This run uses the IHP SG13G2 PDK with a modified .lib file. The gates' delay, capacitance and power values were changed, so the results differ from those of the original IHP SG13G2. The other PDK files (.lef, .gds, wire RC) are unchanged.

--- src/rtl/shift_pkg.sv ---
`default_nettype none
// ============================================================================
//  Module      : shift_pkg
//  Description : Shared types for the shift_register datapath and its
//                upstream shift_serializer driver: the command encoding on
//                the funct/serial interface, the shift direction, and the
//                serializer state encoding.
//  Revision    : 1.0  initial release
// ============================================================================
package shift_pkg;

    // Command presented to a shift_register on each cycle.
    typedef enum logic [1:0] {
        NA    = 2'b00,
        LOAD  = 2'b01,
        LEFT  = 2'b10,
        RIGHT = 2'b11
    } funct_t;

    // Serialization order: LEFT sends MSB first, RIGHT sends LSB first.
    typedef enum logic {
        DIR_LEFT  = 1'b0,
        DIR_RIGHT = 1'b1
    } dir_t;

    typedef enum logic [1:0] {
        IDLE  = 2'b00,
        SHIFT = 2'b01,
        DONE  = 2'b10
    } ser_state_t;

endpackage : shift_pkg
`default_nettype wire

--- src/rtl/shift_serializer.sv ---
`default_nettype none
// ============================================================================
//  Module      : shift_serializer
//  Description : Parallel-to-serial writer for a downstream shift_register of
//                the same WIDTH. A word accepted over valid/ready is replayed
//                as WIDTH LEFT (MSB first) or RIGHT (LSB first) commands with
//                the matching serial bit, so the downstream register holds
//                exactly the accepted word after the last command.
//  Ports       : clk      - clock, rising edge
//                rst      - asynchronous active-high reset
//                valid_i  - upstream word valid
//                ready_o  - word can be accepted this cycle (IDLE)
//                word_i   - parallel word, sampled on handshake
//                dir_i    - 0: MSB first with LEFT, 1: LSB first with RIGHT
//                funct_o  - command to the downstream shift_register
//                serial_o - serial bit to the downstream shift_register
//                busy_o   - transfer in progress (SHIFT or DONE)
//                done_o   - one-cycle pulse after the final shift command
//  Revision    : 1.0  initial release
// ============================================================================
module shift_serializer
    import shift_pkg::*;
#(
    parameter int WIDTH = 4
) (
    input  logic             clk,
    input  logic             rst,
    input  logic             valid_i,
    output logic             ready_o,
    input  logic [WIDTH-1:0] word_i,
    input  logic             dir_i,
    output funct_t           funct_o,
    output logic             serial_o,
    output logic             busy_o,
    output logic             done_o
);

    localparam int               CNT_W    = $clog2(WIDTH);
    localparam logic [CNT_W-1:0] CNT_LAST = CNT_W'(WIDTH - 1);
    localparam logic [CNT_W-1:0] CNT_ONE  = CNT_W'(1);

    ser_state_t       state_q,  state_d;
    logic [WIDTH-1:0] shadow_q, shadow_d;
    dir_t             dir_q,    dir_d;
    logic [CNT_W-1:0] cnt_q,    cnt_d;

    // ------------------------------------------------------------------
    // Next-state logic. The shadow register is a frozen copy of the
    // accepted word; it shifts toward the exposed end each SHIFT cycle so
    // the outgoing bit is always at a fixed position.
    // ------------------------------------------------------------------
    always_comb begin
        state_d  = state_q;
        shadow_d = shadow_q;
        dir_d    = dir_q;
        cnt_d    = cnt_q;
        case (state_q)
            IDLE: begin
                // ready_o is high throughout IDLE, so valid_i alone is the handshake.
                if (valid_i) begin
                    shadow_d = word_i;
                    dir_d    = dir_t'(dir_i);
                    cnt_d    = '0;
                    state_d  = SHIFT;
                end
            end
            SHIFT: begin
                if (dir_q == DIR_LEFT) begin
                    shadow_d = {shadow_q[WIDTH-2:0], 1'b0};
                end else begin
                    shadow_d = {1'b0, shadow_q[WIDTH-1:1]};
                end
                // Counter parks on its last value; the next accept clears it.
                if (cnt_q == CNT_LAST) begin
                    state_d = DONE;
                end else begin
                    cnt_d = cnt_q + CNT_ONE;
                end
            end
            DONE: begin
                state_d = IDLE;
            end
            default: begin
                state_d = IDLE;
            end
        endcase
    end

    always_ff @(posedge clk or posedge rst) begin
        if (rst) begin
            state_q  <= IDLE;
            shadow_q <= '0;
            dir_q    <= DIR_LEFT;
            cnt_q    <= '0;
        end else begin
            state_q  <= state_d;
            shadow_q <= shadow_d;
            dir_q    <= dir_d;
            cnt_q    <= cnt_d;
        end
    end

    // ------------------------------------------------------------------
    // Output decode from registered state only; no input reaches an output.
    // ------------------------------------------------------------------
    always_comb begin
        ready_o  = (state_q == IDLE);
        busy_o   = (state_q == SHIFT) || (state_q == DONE);
        done_o   = (state_q == DONE);
        funct_o  = NA;
        serial_o = 1'b0;
        if (state_q == SHIFT) begin
            if (dir_q == DIR_LEFT) begin
                funct_o  = LEFT;
                serial_o = shadow_q[WIDTH-1];
            end else begin
                funct_o  = RIGHT;
                serial_o = shadow_q[0];
            end
        end
    end

endmodule : shift_serializer
`default_nettype wire

--- config.mk ---
export PLATFORM = ihp-sg13g2
export DESIGN_NAME = shift_serializer
export DESIGN_NICKNAME = d
export VERILOG_FILES = /design/src/rtl/shift_pkg.sv /design/src/rtl/shift_serializer.sv
export SDC_FILE = /design/constraint.sdc
export NUM_CORES = 1
export LEC_CHECK = 0
export BUFFER_PORTS_ARGS = -buffer_cell sg13g2_buf_4
export CAP_MARGIN = 20
export CORE_AREA = 17 17 80 83
export DETAILED_ROUTE_END_ITERATION = 10
export DIE_AREA = 0 0 97 100
export LIB_FILES = /design/modified/sg13g2_stdcell_typ_1p20V_25C.lib
export PLACE_DENSITY = 0.53
export SLEW_MARGIN = 20
export SYNTH_ARGS = -nofsm -noshare
export SYNTH_HDL_FRONTEND = slang
export SYNTH_SLANG_ARGS = --single-unit
--- constraint.sdc ---
create_clock -name clk -period 0.8 [get_ports clk]
set_clock_uncertainty 0.2 [all_clocks]
set_input_delay 0.24 -clock clk [delete_from_list [all_inputs] [get_ports clk]]
set_output_delay 0.24 -clock clk [all_outputs]
set_load 0.05 [all_outputs]
--- ihp-sg13g2_excerpts/config.mk ---
# From ihp-sg13g2/config.mk (excerpt)
# A value set with ?= is a default, which the design's own settings replace.
export DONT_USE_CELLS += \
sg13g2_lgcp_1 \
sg13g2_sighold \
sg13g2_slgcp_1 \
sg13g2_dfrbp_2
export MIN_ROUTING_LAYER    ?= Metal2
export MAX_ROUTING_LAYER    ?= Metal5
--- ihp-sg13g2_excerpts/tech.lef ---
# From ihp-sg13g2/lef/sg13g2_tech.lef (excerpt)
LAYER Metal1
  TYPE ROUTING ;
  DIRECTION HORIZONTAL ;
  PITCH 0.42 ;
  WIDTH 0.16 ;
END Metal1
LAYER Metal2
  TYPE ROUTING ;
  DIRECTION VERTICAL ;
  PITCH 0.48 ;
  WIDTH 0.20 ;
END Metal2
LAYER Metal3
  TYPE ROUTING ;
  DIRECTION HORIZONTAL ;
  PITCH 0.42 ;
  WIDTH 0.20 ;
END Metal3
LAYER Metal4
  TYPE ROUTING ;
  DIRECTION VERTICAL ;
  PITCH 0.48 ;
  WIDTH 0.20 ;
END Metal4
LAYER Metal5
  TYPE ROUTING ;
  DIRECTION HORIZONTAL ;
  PITCH 0.42 ;
  WIDTH 0.20 ;
END Metal5
# From ihp-sg13g2/lef/sg13g2_stdcell.lef (excerpt)
SITE CoreSite
  CLASS CORE ;
  SIZE 0.48 BY 3.78 ;
END CoreSite
--- ihp-sg13g2_excerpts/setRC.tcl ---
# From ihp-sg13g2/setRC.tcl (excerpt)
# kohm/um and pF/um, for estimates until the routed wires are extracted.
set_layer_rc -layer Metal2 -resistance 2.53519E-03 -capacitance 1.69121E-04
set_layer_rc -layer Metal3 -resistance 1.54329E-03 -capacitance 1.82832E-04
set_layer_rc -layer Metal4 -resistance 6.31424E-04 -capacitance 1.66454E-04
set_layer_rc -layer Metal5 -resistance 6.84051E-04 -capacitance 8.57431E-05
set_wire_rc -signal -resistance 2.07259E-03 -capacitance 1.73072E-04
set_wire_rc -clock -resistance 2.48603E-03 -capacitance 1.44812E-04
--- ihp-sg13g2_excerpts/modified/cells.lib ---
/* modified .lib (not the original values) */
/* Excerpt of the modified library that the flow read. Cells: for some kinds of gate, the type with
   the most instances after synthesis of run 1. Some cells of the worst setup path after synthesis
   of run 1 are included. Some of that path's arcs have their delay table, with only the index
   points near the path's slews and loads. Further tables are examples, with their first few index
   points only. Everything else is left out. */
/* /design/modified/sg13g2_stdcell_typ_1p20V_25C.lib (modified) */
library (sg13g2_stdcell_typ_1p20V_25C) {
  delay_model : table_lookup;
  capacitive_load_unit (1,pf);
  leakage_power_unit : "1pW";
  time_unit : "1ns";
  voltage_unit : "1V";
  nom_voltage : 1.2;
  power_lut_template (POWER_7x7ds1) {
    variable_1 : input_transition_time;
    variable_2 : total_output_net_capacitance;
  }
  lu_table_template (TIMING_DELAY_7x7ds1) {
    variable_1 : input_net_transition;
    variable_2 : total_output_net_capacitance;
  }
  power_lut_template (passive_POWER_7x1ds1) {
    variable_1 : input_transition_time;
  }
  cell (sg13g2_a22oi_1) {
    area : 10.8486;
    cell_leakage_power : 55.546;
    pin (Y) {
      direction : "output";
      function : "!((A1*A2)+(B1*B2))";
      timing () {
        related_pin : "A1";
        timing_sense : negative_unate;
        timing_type : combinational;
        cell_rise (TIMING_DELAY_7x7ds1) {
          index_1 ("0.0186, 0.0966, 0.174");
          index_2 ("0.001, 0.0234, 0.039");
          values ( \
            "0.0405565, 0.139162, 0.206806", \
            "0.061521, 0.164142, 0.232065", \
            "0.0739879, 0.184934, 0.253465" \
          );
        }
      }
    }
    pin (A1) {
      direction : "input";
      capacitance : 0.00282429;
      rise_capacitance : 0.00280332;
      fall_capacitance : 0.00284525;
    }
    pin (A2) {
      direction : "input";
      capacitance : 0.00281708;
      rise_capacitance : 0.00286382;
      fall_capacitance : 0.00277034;
    }
    pin (B1) {
      direction : "input";
      capacitance : 0.00276446;
      rise_capacitance : 0.0028893;
      fall_capacitance : 0.00263964;
    }
    pin (B2) {
      direction : "input";
      capacitance : 0.002744;
      rise_capacitance : 0.0028017;
      fall_capacitance : 0.00268632;
    }
  }
  cell (sg13g2_and2_1) {
    area : 9.072;
    cell_leakage_power : 52.2918;
    pin (X) {
      direction : "output";
      function : "(A*B)";
      timing () {
        related_pin : "A";
        timing_sense : positive_unate;
        timing_type : combinational;
        cell_rise (TIMING_DELAY_7x7ds1) {
          index_1 ("0.0186, 0.0966, 0.174");
          index_2 ("0.001, 0.0234, 0.039");
          values ( \
            "0.0344747, 0.0702426, 0.0929682", \
            "0.0512133, 0.0874874, 0.110173", \
            "0.0621977, 0.0989014, 0.121705" \
          );
        }
      }
    }
    pin (A) {
      direction : "input";
      capacitance : 0.00213575;
      rise_capacitance : 0.00213727;
      fall_capacitance : 0.00213422;
    }
    pin (B) {
      direction : "input";
      capacitance : 0.00213034;
      rise_capacitance : 0.00217518;
      fall_capacitance : 0.0020855;
    }
  }
  cell (sg13g2_buf_8) {
    area : 23.5872;
    cell_leakage_power : 443.322;
    pin (X) {
      direction : "output";
      function : "A";
      timing () {
        related_pin : "A";
        timing_sense : positive_unate;
        timing_type : combinational;
        cell_fall (TIMING_DELAY_7x7ds1) {
          index_1 ("0.0186, 0.0966");
          index_2 ("0.001, 0.1872");
          values ( \
            "0.0567367, 0.115726", \
            "0.0901782, 0.150256" \
          );
        }
      }
    }
    pin (A) {
      direction : "input";
      capacitance : 0.00650999;
      rise_capacitance : 0.00661873;
      fall_capacitance : 0.00640127;
    }
  }
  cell (sg13g2_dfrbpq_1) {
    area : 48.9888;
    cell_leakage_power : 393.097;
    pin (Q) {
      direction : "output";
      function : "IQ";
      timing () {
        related_pin : "CLK";
        timing_sense : non_unate;
        timing_type : rising_edge;
        cell_fall (TIMING_DELAY_7x7ds1) {
          index_1 ("0.0186, 0.0966");
          index_2 ("0.001, 0.0234, 0.039");
          values ( \
            "0.140399, 0.190297, 0.221795", \
            "0.174624, 0.224636, 0.256259" \
          );
        }
      }
    }
    pin (CLK) {
      direction : "input";
      capacitance : 0.00229883;
      rise_capacitance : 0.00246456;
      fall_capacitance : 0.00210549;
      internal_power () {
        rise_power (passive_POWER_7x1ds1) {
          index_1 ("0.0186, 0.0966");
          values ( \
            "0.00695948, 0.00671611" \
          );
        }
      }
    }
    pin (D) {
      direction : "input";
      capacitance : 0.00117828;
      rise_capacitance : 0.00116991;
      fall_capacitance : 0.00118667;
    }
    pin (RESET_B) {
      direction : "input";
      capacitance : 0.00422193;
      rise_capacitance : 0.00423017;
      fall_capacitance : 0.00421506;
    }
    ff (IQ,IQN) {
      clear : "RESET_B'";
      clocked_on : "CLK";
      next_state : "D";
    }
  }
  cell (sg13g2_inv_1) {
    area : 5.4432;
    cell_leakage_power : 46.6224;
    pin (Y) {
      direction : "output";
      function : "!(A)";
      timing () {
        related_pin : "A";
        timing_sense : negative_unate;
        timing_type : combinational;
        cell_rise (TIMING_DELAY_7x7ds1) {
          index_1 ("0.0186, 0.0966, 0.174");
          index_2 ("0.001, 0.0234");
          values ( \
            "0.0160405, 0.0662196", \
            "0.0310701, 0.0993556", \
            "0.0385783, 0.125603" \
          );
        }
      }
    }
    pin (A) {
      direction : "input";
      capacitance : 0.00232263;
      rise_capacitance : 0.00236455;
      fall_capacitance : 0.00228073;
    }
  }
  cell (sg13g2_mux2_1) {
    area : 18.144;
    cell_leakage_power : 165.047;
    pin (X) {
      direction : "output";
      function : "(!S*A0)+(S*A1)";
      timing () {
        related_pin : "A0";
        timing_sense : positive_unate;
        timing_type : combinational;
        cell_rise (TIMING_DELAY_7x7ds1) {
          index_1 ("0.0186, 0.0966, 0.174");
          index_2 ("0.001, 0.0234, 0.039");
          values ( \
            "0.0536561, 0.101618, 0.131766", \
            "0.0777754, 0.125964, 0.156177", \
            "0.0941884, 0.142983, 0.173293" \
          );
        }
      }
      internal_power () {
        related_pin : "S";
        rise_power (POWER_7x7ds1) {
          index_1 ("0.0186, 0.0966");
          index_2 ("0.001, 0.0234, 0.039");
          values ( \
            "0.00789679, 0.00822791, 0.00825184", \
            "0.00781732, 0.00813166, 0.00818246" \
          );
        }
      }
    }
    pin (A0) {
      direction : "input";
      capacitance : 0.00205761;
      rise_capacitance : 0.00208903;
      fall_capacitance : 0.00202618;
    }
    pin (A1) {
      direction : "input";
      capacitance : 0.00213461;
      rise_capacitance : 0.00216591;
      fall_capacitance : 0.00210332;
    }
    pin (S) {
      direction : "input";
      capacitance : 0.00373723;
      rise_capacitance : 0.00377148;
      fall_capacitance : 0.00370298;
    }
  }
  cell (sg13g2_nand2_1) {
    area : 7.2576;
    cell_leakage_power : 43.8726;
    pin (Y) {
      direction : "output";
      function : "!(A*B)";
      timing () {
        related_pin : "A";
        timing_sense : negative_unate;
        timing_type : combinational;
        cell_rise (TIMING_DELAY_7x7ds1) {
          index_1 ("0.0186, 0.0966");
          index_2 ("0.001, 0.0234, 0.039");
          values ( \
            "0.0131764, 0.050379, 0.0754557", \
            "0.0253492, 0.0751175, 0.101089" \
          );
        }
      }
    }
    pin (A) {
      direction : "input";
      capacitance : 0.00227988;
      rise_capacitance : 0.00231284;
      fall_capacitance : 0.00224693;
    }
    pin (B) {
      direction : "input";
      capacitance : 0.00235271;
      rise_capacitance : 0.00244586;
      fall_capacitance : 0.00225956;
    }
  }
  cell (sg13g2_nor2_1) {
    area : 7.2576;
    pin (Y) {
      direction : "output";
      function : "!(A+B)";
      timing () {
        related_pin : "B";
        timing_sense : negative_unate;
        timing_type : combinational;
        cell_rise (TIMING_DELAY_7x7ds1) {
          index_1 ("0.0186, 0.0966");
          index_2 ("0.0234, 0.039, 0.0648");
          values ( \
            "0.0856208, 0.131568, 0.207153", \
            "0.103626, 0.149624, 0.225501" \
          );
        }
      }
    }
    pin (A) {
      direction : "input";
      capacitance : 0.00291905;
      rise_capacitance : 0.00289169;
      fall_capacitance : 0.00294641;
    }
    pin (B) {
      direction : "input";
      capacitance : 0.0028023;
      rise_capacitance : 0.00287306;
      fall_capacitance : 0.00273153;
    }
  }
  cell (sg13g2_nor2b_1) {
    area : 9.072;
    cell_leakage_power : 46.8929;
    pin (Y) {
      direction : "output";
      function : "!(A+!B_N)";
    }
    pin (A) {
      direction : "input";
      capacitance : 0.00280654;
      rise_capacitance : 0.00287748;
      fall_capacitance : 0.0027356;
    }
    pin (B_N) {
      direction : "input";
      capacitance : 0.00217529;
      rise_capacitance : 0.00220428;
      fall_capacitance : 0.00214631;
    }
  }
  cell (sg13g2_o21ai_1) {
    area : 9.072;
    cell_leakage_power : 81.0496;
    pin (Y) {
      direction : "output";
      function : "!((A1+A2)*B1)";
      timing () {
        related_pin : "A1";
        timing_sense : negative_unate;
        timing_type : combinational;
        cell_rise (TIMING_DELAY_7x7ds1) {
          index_1 ("0.0186, 0.0966");
          index_2 ("0.001, 0.0234");
          values ( \
            "0.0481259, 0.161011", \
            "0.0686508, 0.184343" \
          );
        }
      }
      internal_power () {
        related_pin : "B1";
        rise_power (POWER_7x7ds1) {
          index_1 ("0.0186, 0.0966");
          index_2 ("0.001, 0.0234");
          values ( \
            "0.001519, 0.00197964", \
            "0.00138144, 0.00176794" \
          );
        }
      }
    }
    pin (A1) {
      direction : "input";
      capacitance : 0.0028321;
      rise_capacitance : 0.00290991;
      fall_capacitance : 0.00275429;
    }
    pin (A2) {
      direction : "input";
      capacitance : 0.0028061;
      rise_capacitance : 0.00296313;
      fall_capacitance : 0.00264907;
    }
    pin (B1) {
      direction : "input";
      capacitance : 0.00269609;
      rise_capacitance : 0.00277168;
      fall_capacitance : 0.0026205;
    }
  }
  cell (sg13g2_or2_1) {
    area : 9.072;
    cell_leakage_power : 51.7028;
    pin (X) {
      direction : "output";
      function : "(A+B)";
      timing () {
        related_pin : "B";
        timing_sense : positive_unate;
        timing_type : combinational;
        cell_rise (TIMING_DELAY_7x7ds1) {
          index_1 ("0.174, 0.3294");
          index_2 ("0.039, 0.0648");
          values ( \
            "0.165884, 0.220138", \
            "0.190876, 0.244999" \
          );
        }
      }
    }
    pin (A) {
      direction : "input";
      capacitance : 0.00237;
      rise_capacitance : 0.00236093;
      fall_capacitance : 0.00237906;
    }
    pin (B) {
      direction : "input";
      capacitance : 0.00220524;
      rise_capacitance : 0.002255;
      fall_capacitance : 0.00215546;
    }
  }
}
The following results are with the modified .lib, not the original.
## Use of the excerpt's cells after synthesis of run 1

Cells by type:

| cell | number | area of all instances (um^2) |
|---|---|---|
| dfrbpq_1 | 9 | 440.9 |
| o21ai_1 | 7 | 63.5 |
| nand2_1 | 5 | 36.3 |
| a22oi_1 | 4 | 43.4 |
| nor2b_1 | 4 | 36.3 |
| inv_1 | 4 | 21.8 |
| mux2_1 | 3 | 54.4 |
| and2_1 | 3 | 27.2 |
| nor2_1 | 3 | 21.8 |
| buf_8 | 2 | 47.2 |
| or2_1 | 2 | 18.1 |
| other types (8) | 11 | 128.8 |
| total | 57 | 939.7 |

## Cell delays on the worst setup path before layout of run 1

Ideal clock, no wire load.

| launch | value |
|---|---|
| path type | register -> output |
| clock arrival at the launching flip-flop | 0.0000 ns |

Arc by arc:

| cell | timing arc | transitions | slew at the input (ns) | fanout | output load (pF) | arc delay (ns) | output arrival (ns) |
|---|---|---|---|---|---|---|---|
| dfrbpq_1 | CLK -> Q | rise -> fall | 0.0000 | 1 | 0.0064 | 0.1443 | 0.1443 |
| buf_8 | A -> X | fall -> fall | 0.0273 | 9 | 0.0295 | 0.0695 | 0.2138 |
| nor2_1 | B -> Y | fall -> rise | 0.0242 | 2 | 0.0523 | 0.1717 | 0.3855 |
| or2_1 | B -> X | rise -> rise | 0.2238 | 1 | 0.0500 | 0.1970 | 0.5825 |

| at the end point | value |
|---|---|
| data arrival time | 0.5825 ns |
| required time | 0.3600 ns |
| path slack | -0.2225 ns |

The following results are with the modified .lib, not the original.
==> results.ini, run 1 <==
[clock_network]
clock_latency_ps=140
postCtsHoldBufs=0
cts_tree=built
cts_made_buffers=3
path_clk_slew_ps=40
htreeDepth=1
clockRootBuffer=buf_2
clkSinkCount=9
cts_buffer_depth=2

[synth]
synthTopCellsByCount=9 x dfrbpq_1, 7 x o21ai_1, 5 x nand2_1
synth_top_area_cell=dfrbpq_1
ys_warn_count=1
ys_seq_area_frac=0.469
syn_area_um2=940
synth.avg_cell_area_um2=16.5
synthesis.nets=65
ys_ff_latch=9
ys.flop_type=dfrbpq_1
synth_area_leaders=dfrbpq_1 47%, o21ai_1 6.8%, mux2_1 5.8%
synth_top_area_frac=0.469
yosysMostFrequentCell=dfrbpq_1
synth.distinct_cells=19
syn_inst=57

[timing]
post-route-min-period_ps=978
drv_fanout=0
setup_violations=8
hold_ws_ps=50.8
worst_slack_ps=-178
rsz0062_at_grt=true
max_freq_mhz=1020
max-slew-margin-rel=0.967
worstMarginPinSlew_ps=82.3
hold_viol_final=0
fin_crit_sh=1.22
maxSlewViolCount=0

[routing]
num_vias=470
drt_iter0_markers=24
first_pass_iters=3
wl_metal4_um=10
drc=0
wl_per_cell_um=21.1
wl_metal2_um=1060
antenna_left=0
drt-vias-per-instance=5.16
wl_um=1920
dr_wl_metal3_um=845

[pwr]
clkPwrFrac=0.070
switching_power_uw=885
switching_share=0.349
power_leakage_uw=0.0929
intPower_uw=1650
ir_drop_mv=8.44
powerDensity_mw_per_mm2=1830
p_comb_frac=0.663
seqPwrFrac=0.266
finalPower_uw=2540

[place]
pre_cts_ws_ps=-57.0
portBuffers=13
globalplace.congestion=0.482
place_hpwl_um=1570

[setup_path]
endpoint_kind=output pin
cp.required_ps=360
critPathArrivalTime_ps=540
crit_path_start_kind=flip-flop
crit_fanout=5
crit_type=reg -> out

[floorplan]
ioPinCount=14
die_h_um=100
fp-row-count=16
initial_utilization=0.249
die_w_um=97
die_area_mm2=0.00970
core_area_mm2=0.00377
taps=0

[grt]
grt_pass1_wl_um=3200
grt_antenna_before_repair=0
grt-ovfl-total=0
grt_max_degree=6
grt_pass1_vias=527
track_usage=0.0316

[final_layout]
diodes=0
multi_input_area_um2=428
drive_gt1_frac=0.407
area_growth_pct=47.9
utilization=0.368
fillerInstances=253
regArea_um2=445
num-nets-final=100

[worst_hold_path]
hp-class=reg -> reg

[run_status]
status=finished with violations
violations=negative setup slack

[run]
cap_violations=0

metal layers:
layer | vias up | GRT usage | part of all wire
Metal1 | 263 | - | -
Metal3 | 2 | 0.0456 | 0.44
Metal2 | 205 | 0.0874 | 0.55
Metal4 | 0 | 0 | 0.0052
Metal5 | - | 0 | 0
logic make-up (layout without fill, tap and decap cells):
logic type	after synthesis	count (layout)	synth area share
AOI/OAI and AO/OA	13	13	0.133
buffers and inverters	7	41	0.0888
DFF	9	9	0.469
muxes	4	4	0.0792
and+or+nand+nor	24	24	0.230
power groups by stage:
stage               clock [µW]  combinational (µW)  sequential [µW]
floorplan                    0                 919              638
global placement             0                1300              671
detailed placement           0                1300              679
CTS                        187                1680              680
global route               205                1810              707
finish                     179                1680              677
placed cells by master, fill, tap and decap left out, drive strengths merged:
master and n:
nand2 5, a22oi 4, and3 1, buf 36, nor2b 6, o21ai 7
nor2 4, a21oi 2, nand2b 2, and2 3, dfrbpq 9, inv 5
mux2 4, or2 2, nand3 1
worst max-delay path: stages, from the launching register on:
cell      delay (ps)
dfrbpq_2         180
nor2b_2           50
or2_2            100
buf_8             80
path summary, 6_finish.rpt:
kind | start | endpoint | slack (ps) | cells past startpoint
max in group asynchronous | rst | dir_q | 180 | 3
min in group asynchronous | rst | shadow_q[0] | 100 | 2
worst min register to register | shadow_q[1] | shadow_q[1] | 50 | 2
worst min-delay path | shadow_q[1] | shadow_q[1] | 50 | 2
worst max-delay path | state_q[0] | busy_o | -180 | 3
worst max register to register | state_q[1] | cnt_q[1] | -10 | 6
flip-flops by register name (all words and copies together) (netlist names):
signal / flops
dir_q: 1
state_q: 2
shadow_q: 4
cnt_q: 2
timing repair:
action | in CTS | in global routing
setup buffers | 2 | 0
setup endpoints to repair | 11 | 14
resized for setup | 15 | 2
pin swaps | 2 | 0
cell type report:
class | instances | area share
timing repair buffer | 33 | 0.332
sequential | 9 | 0.320
multi-input combinational | 41 | 0.308
clock buffer | 3 | 0.0196
inverter | 4 | 0.0170
clock inverter | 1 | 0.00392
through the flow:
stage	setup TNS (ps)	cells	cell area (µm²)
after floorplan	-410	57	949
after global placement	-223	86	1220
after detailed placement	-211	86	1220
after CTS	-922	91	1390
after global routing	-1440	91	1390
final	-878	91	1390
Note: power is estimated with default switching activity, not from simulation.
==> run 2, diff against run 1 <==
--- a/config.mk
+++ b/config.mk
@@ -12,6 +12,7 @@
 export DIE_AREA = 0 0 97 100
 export LIB_FILES = /design/modified/sg13g2_stdcell_typ_1p20V_25C.lib
 export PLACE_DENSITY = 0.53
+export RECOVER_POWER = 50
 export SLEW_MARGIN = 20
 export SYNTH_ARGS = -nofsm -noshare
 export SYNTH_HDL_FRONTEND = slang
The following results are with the modified .lib, not the original.
==> run 2 against run 1 <==
Against the previous run: critical path type unchanged; worst setup slack is the same; via count is the same; global-route usage is the same; clock power is essentially flat; worst hold slack lost 0.52 ps; non-clock buffer count is the same; fmax is the same; sequential share of layout area is essentially flat; final cell count is the same; the run still ends with negative setup slack unresolved; flip-flop and latch count is the same.
==> results.ini, run 2 (synthesis gave the netlist of run 1 again) <==
[pwr]
switching_power_uw=886
clkPwrFrac=0.070
intPower_uw=1650
power_leakage_uw=0.0927
seqPwrFrac=0.266
ir_drop_mv=8.44
switching_share=0.349
powerDensity_mw_per_mm2=1830
p_comb_frac=0.663

[routing]
first_pass_iters=3
dr_wl_metal3_um=846
antenna_left=0
wl_metal4_um=10
wl_metal2_um=1060
drc=0
num_vias=470
drt-vias-per-instance=5.16
wl_um=1920
wl_per_cell_um=21.1
drt_iter0_markers=33

[final_layout]
area_growth_pct=47.7
num-nets-final=100
diodes=0
drive_gt1_frac=0.385
final_cell_mix=12 x buf_1, 8 x buf_2
largest_register_ffs=4
layout_commonest_cell=buf_1
reg_top3=shadow_q (4), cnt_q (2), state_q (2)
largest_register=shadow_q

[clock_network]
clock_latency_ps=140
cts_buffer_depth=2
postCtsHoldBufs=0
htreeDepth=1
clockRootBuffer=buf_2
cts_tree=built
clkSinkCount=9
cts_made_buffers=3
path_clk_slew_ps=40

[setup_path]
endpoint_kind=output pin
critPathArrivalTime_ps=540
cp.required_ps=360
r2r_slack_ps=-10
crit_type=reg -> out
crit_path_start_kind=flip-flop
crit_fanout=5

[floorplan]
core_area_mm2=0.00377
ioPinCount=14
die_area_mm2=0.00970
fp-row-count=16
taps=0
initial_utilization=0.249
die_w_um=97
die_h_um=100

[timing]
drv_fanout=0
hold_ws_ps=50.2
fin_setup_tns_ps=-878
fin_crit_sh=1.22
max_freq_mhz=1020
hold_viol_final=0
max-slew-margin-rel=0.964
worstMarginPinSlew_ps=89.4
post-route-min-period_ps=978
maxSlewViolCount=0
worst_slack_ps=-178
setup_violations=8
rsz0062_at_grt=true

[place]
pre_cts_ws_ps=-57.0
globalplace.congestion=0.482
place_hpwl_um=1570
portBuffers=13

[run_status]
violations=negative setup slack
status=finished with violations

[worst_hold_path]
hp-class=reg -> reg

[grt]
grt_pass1_wl_um=3200
grt_antenna_before_repair=0
track_usage=0.0316
grt_max_degree=6
grt_pass1_vias=527
grt-ovfl-total=0

[run]
cap_violations=0

==> run 2: worst paths after layout <==
check | depth (start not counted) | start | to
min in group asynchronous | 2 | rst | shadow_q[0]
worst min register to register | 2 | shadow_q[1] | shadow_q[1]
worst max register to register | 6 | state_q[1] | cnt_q[1]
max in group asynchronous | 3 | rst | dir_q
worst max-delay path | 3 | state_q[0] | busy_o
worst min-delay path | 2 | shadow_q[1] | shadow_q[1]
==> run 2: layer usage <==
metal	vias to the layer above	share of wire	global-route usage
Metal5	-	0	0
Metal4	0	0.0052	0
Metal3	2	0.44	0.0456
Metal1	263	-	-
Metal2	205	0.55	0.0874
==> run 2: power by group through the flow <==
stage / logic (µW) / clock network [µW] / registers (µW)
6_report: 1680 / 179 / 676
5_1_grt: 1810 / 205 / 707
4_1_cts: 1680 / 187 / 680
3_5_place_dp: 1300 / 0 / 679
3_3_place_gp: 1300 / 0 / 671
2_1_floorplan: 919 / 0 / 638
==> run 2: timing repair <==
item                                    CTS  global route
pin swaps                                 2             0
setup buffers                             2             0
endpoints found under the setup margin   11            14
gates resized for setup                  15             2
==> run 2: stage by stage <==
stage | total power [µW] | cells | cell area, µm² | util
finish | 2540 | 91 | 1390 | 0.368
global route | 2730 | 91 | 1390 | 0.368
CTS | 2550 | 91 | 1390 | 0.367
detailed placement | 1980 | 86 | 1220 | 0.324
global placement | 1970 | 86 | 1220 | 0.324
floorplan | 1560 | 57 | 949 | -
==> run 2: worst max-delay path, stage by stage (launching register included) <==
cell and delay, ps:
dfrbpq_2 180, nor2b_2 50, or2_2 100, buf_8 80
==> run 2: final cells by class <==
type | instances | area, µm²
Clock buffer | 3 | 27.2
Multi-Input combinational cell | 41 | 428
Fill cell | 254 | 2390
Inverter | 4 | 23.6
Clock inverter | 1 | 5.44
Sequential cell | 9 | 445
Timing Repair Buffer | 33 | 459
==> run 3, diff against run 2 <==
--- a/config.mk
+++ b/config.mk
@@ -7,11 +7,13 @@
 export LEC_CHECK = 0
 export BUFFER_PORTS_ARGS = -buffer_cell sg13g2_buf_4
 export CAP_MARGIN = 20
+export CELL_PAD_IN_SITES_DETAIL_PLACEMENT = 0
+export CELL_PAD_IN_SITES_GLOBAL_PLACEMENT = 1
 export CORE_AREA = 17 17 80 83
 export DETAILED_ROUTE_END_ITERATION = 10
 export DIE_AREA = 0 0 97 100
 export LIB_FILES = /design/modified/sg13g2_stdcell_typ_1p20V_25C.lib
-export PLACE_DENSITY = 0.53
+export PLACE_DENSITY = 0.62
 export RECOVER_POWER = 50
 export SLEW_MARGIN = 20
 export SYNTH_ARGS = -nofsm -noshare
The following results are with the modified .lib, not the original.
==> run 3 against run 2 <==
Against the previous run: the run still ends with negative setup slack unresolved; routed wire length is 0.26% lower; worst hold slack improved by 1.3 ps; die area did not move; sequential power hardly changed; worst setup slack better by 6.8 ps; clock-buffer cell count is the same; final cell count did not move; combinational power fell by 7%; core utilization decreased by 1.3 points; via count grew 0.21%.
==> results.ini, run 3 (synthesis gave the netlist of run 1 again) <==
[run_status]
status=finished with violations
violations=negative setup slack

[timing]
worst_slack_ps=-171
max_freq_mhz=1030
hold_viol_final=0
drv_fanout=0
rsz0062_at_grt=true
max-slew-margin-rel=0.970
setup_violations=8
fin_setup_tns_ps=-862
worstMarginPinSlew_ps=74.1
post-route-min-period_ps=971
fin_crit_sh=1.21
maxSlewViolCount=0

[routing]
drc=0
wl_um=1910
drt-vias-per-instance=5.18
antenna_left=0
num_vias=471
wl_per_cell_um=21.0
drt_iter0_markers=22
first_pass_iters=4

[clock_network]
path_clk_slew_ps=40
cts_buffer_depth=2
clockRootBuffer=buf_2
clock_latency_ps=140
clkSinkCount=9
cts_made_buffers=3
cts_tree=built
postCtsHoldBufs=0
htreeDepth=1

[grt]
track_usage=0.0302
grt_pass1_wl_um=3070
grt-ovfl-total=0
grt_antenna_before_repair=0
grt_pass1_vias=517
grt_max_degree=9

[setup_path]
crit_path_start_kind=flip-flop
endpoint_kind=output pin
crit_type=reg -> out
cp_slowest_cell=dfrbpq_2
critPathArrivalTime_ps=530
r2r_slack_ps=-10
reg2regPathDepth=5
crit_fanout=5
crit_end=busy_o
rr_endpoint=shadow_q[3]
cp.required_ps=360
crit_path_cell_trace=nor2b_2, or2_2, buf_8
critPathMaxStageDelay_ps=180
critPathLaunch=state_q[0]
reg2reg_from=state_q[0]

[final_layout]
final_cell_mix=14 x buf_1, 8 x buf_4, 7 x o21ai_1, 7 x buf_2
largest_register_ffs=4
layout_commonest_cell=buf_1
multi_input_area_um2=428
area_growth_pct=42.7
reg_top3=shadow_q (4), cnt_q (2), state_q (2)
instances_no_fill=91
num-nets-final=100
fillerInstances=266
fin_area_mm2=0.00134
largest_register=shadow_q
diodes=0
regArea_um2=446
drive_gt1_frac=0.374

[place]
portBuffers=13
place_area_mm2=0.00120
dp.cells=83
place_hpwl_um=1520
globalplace.congestion=0.463

[floorplan]
core_area_mm2=0.00377
initial_utilization=0.249
die_w_um=97
die_area_mm2=0.00970
taps=0
fp-row-count=16
ioPinCount=14
die_h_um=100

[pwr]
ir_drop_mv=10.6
powerDensity_mw_per_mm2=1810
power_leakage_uw=0.0932
finalPower_uw=2420

[run]
cap_violations=0

[worst_hold_path]
hp-class=reg -> reg

## run 3: how the worst min path moves through the flow
stage / from / endpoint / slack (ps) / cells after the start
after floorplan: shadow_q[2] / shadow_q[2] / 20 / 2
after global placement: cnt_q[0] / state_q[1] / 30 / 1
after detailed placement: shadow_q[2] / shadow_q[2] / 40 / 2
after CTS: cnt_q[0] / state_q[1] / 50 / 1
after global routing: dir_i / dir_q / 40 / 2
final: cnt_q[0] / state_q[1] / 50 / 1
## run 3: timing repair
item / 4_1_cts / 5_1_grt
gates cloned: 0 / 0
resized for setup: 13 / 1
setup buffers: 1 / 3
pin swaps: 1 / 1
endpoints found under the setup margin: 11 / 14
## run 3: report_power, final
group	internal [µW]	total (µW)	switching, µW
logic	871	1560	691
clock network	93.2	184	90.3
registers	582	677	95.0
## run 3: metal layers
layer / part of all wire / global-route usage / wire length, µm
Metal5: 0 / 0 / 0
Metal4: 0.0078 / 0 / 15
Metal3: 0.45 / 0.0482 / 869
Metal2: 0.54 / 0.0767 / 1030
## run 3: layout make-up
cell class / instances / share of cell area
clock inverter: 1 / 0.00406
timing repair buffer: 33 / 0.306
multi-input combinational: 41 / 0.319
inverter: 4 / 0.0176
clock buffer: 3 / 0.0203
sequential: 9 / 0.333
## run 3: worst max-delay path, delay by kind of cell, from the launching register on
family        cells  cell delay (ps)
flops             1              180
simple gates      2              150
buf+inv           1               80
## run 3: per-stage QoR
| step | hold WS (ps) | utilization | setup slack, ps |
|---|---|---|---|
| final | 51.6 | 0.355 | -171 |
| after global routing | 42.7 | 0.355 | -217 |
| after CTS | 50.9 | 0.350 | -180 |
| after detailed placement | 38.3 | 0.318 | -49.8 |
| after global placement | 33.9 | 0.318 | -38.9 |
| after floorplan | 23.8 | - | -149 |
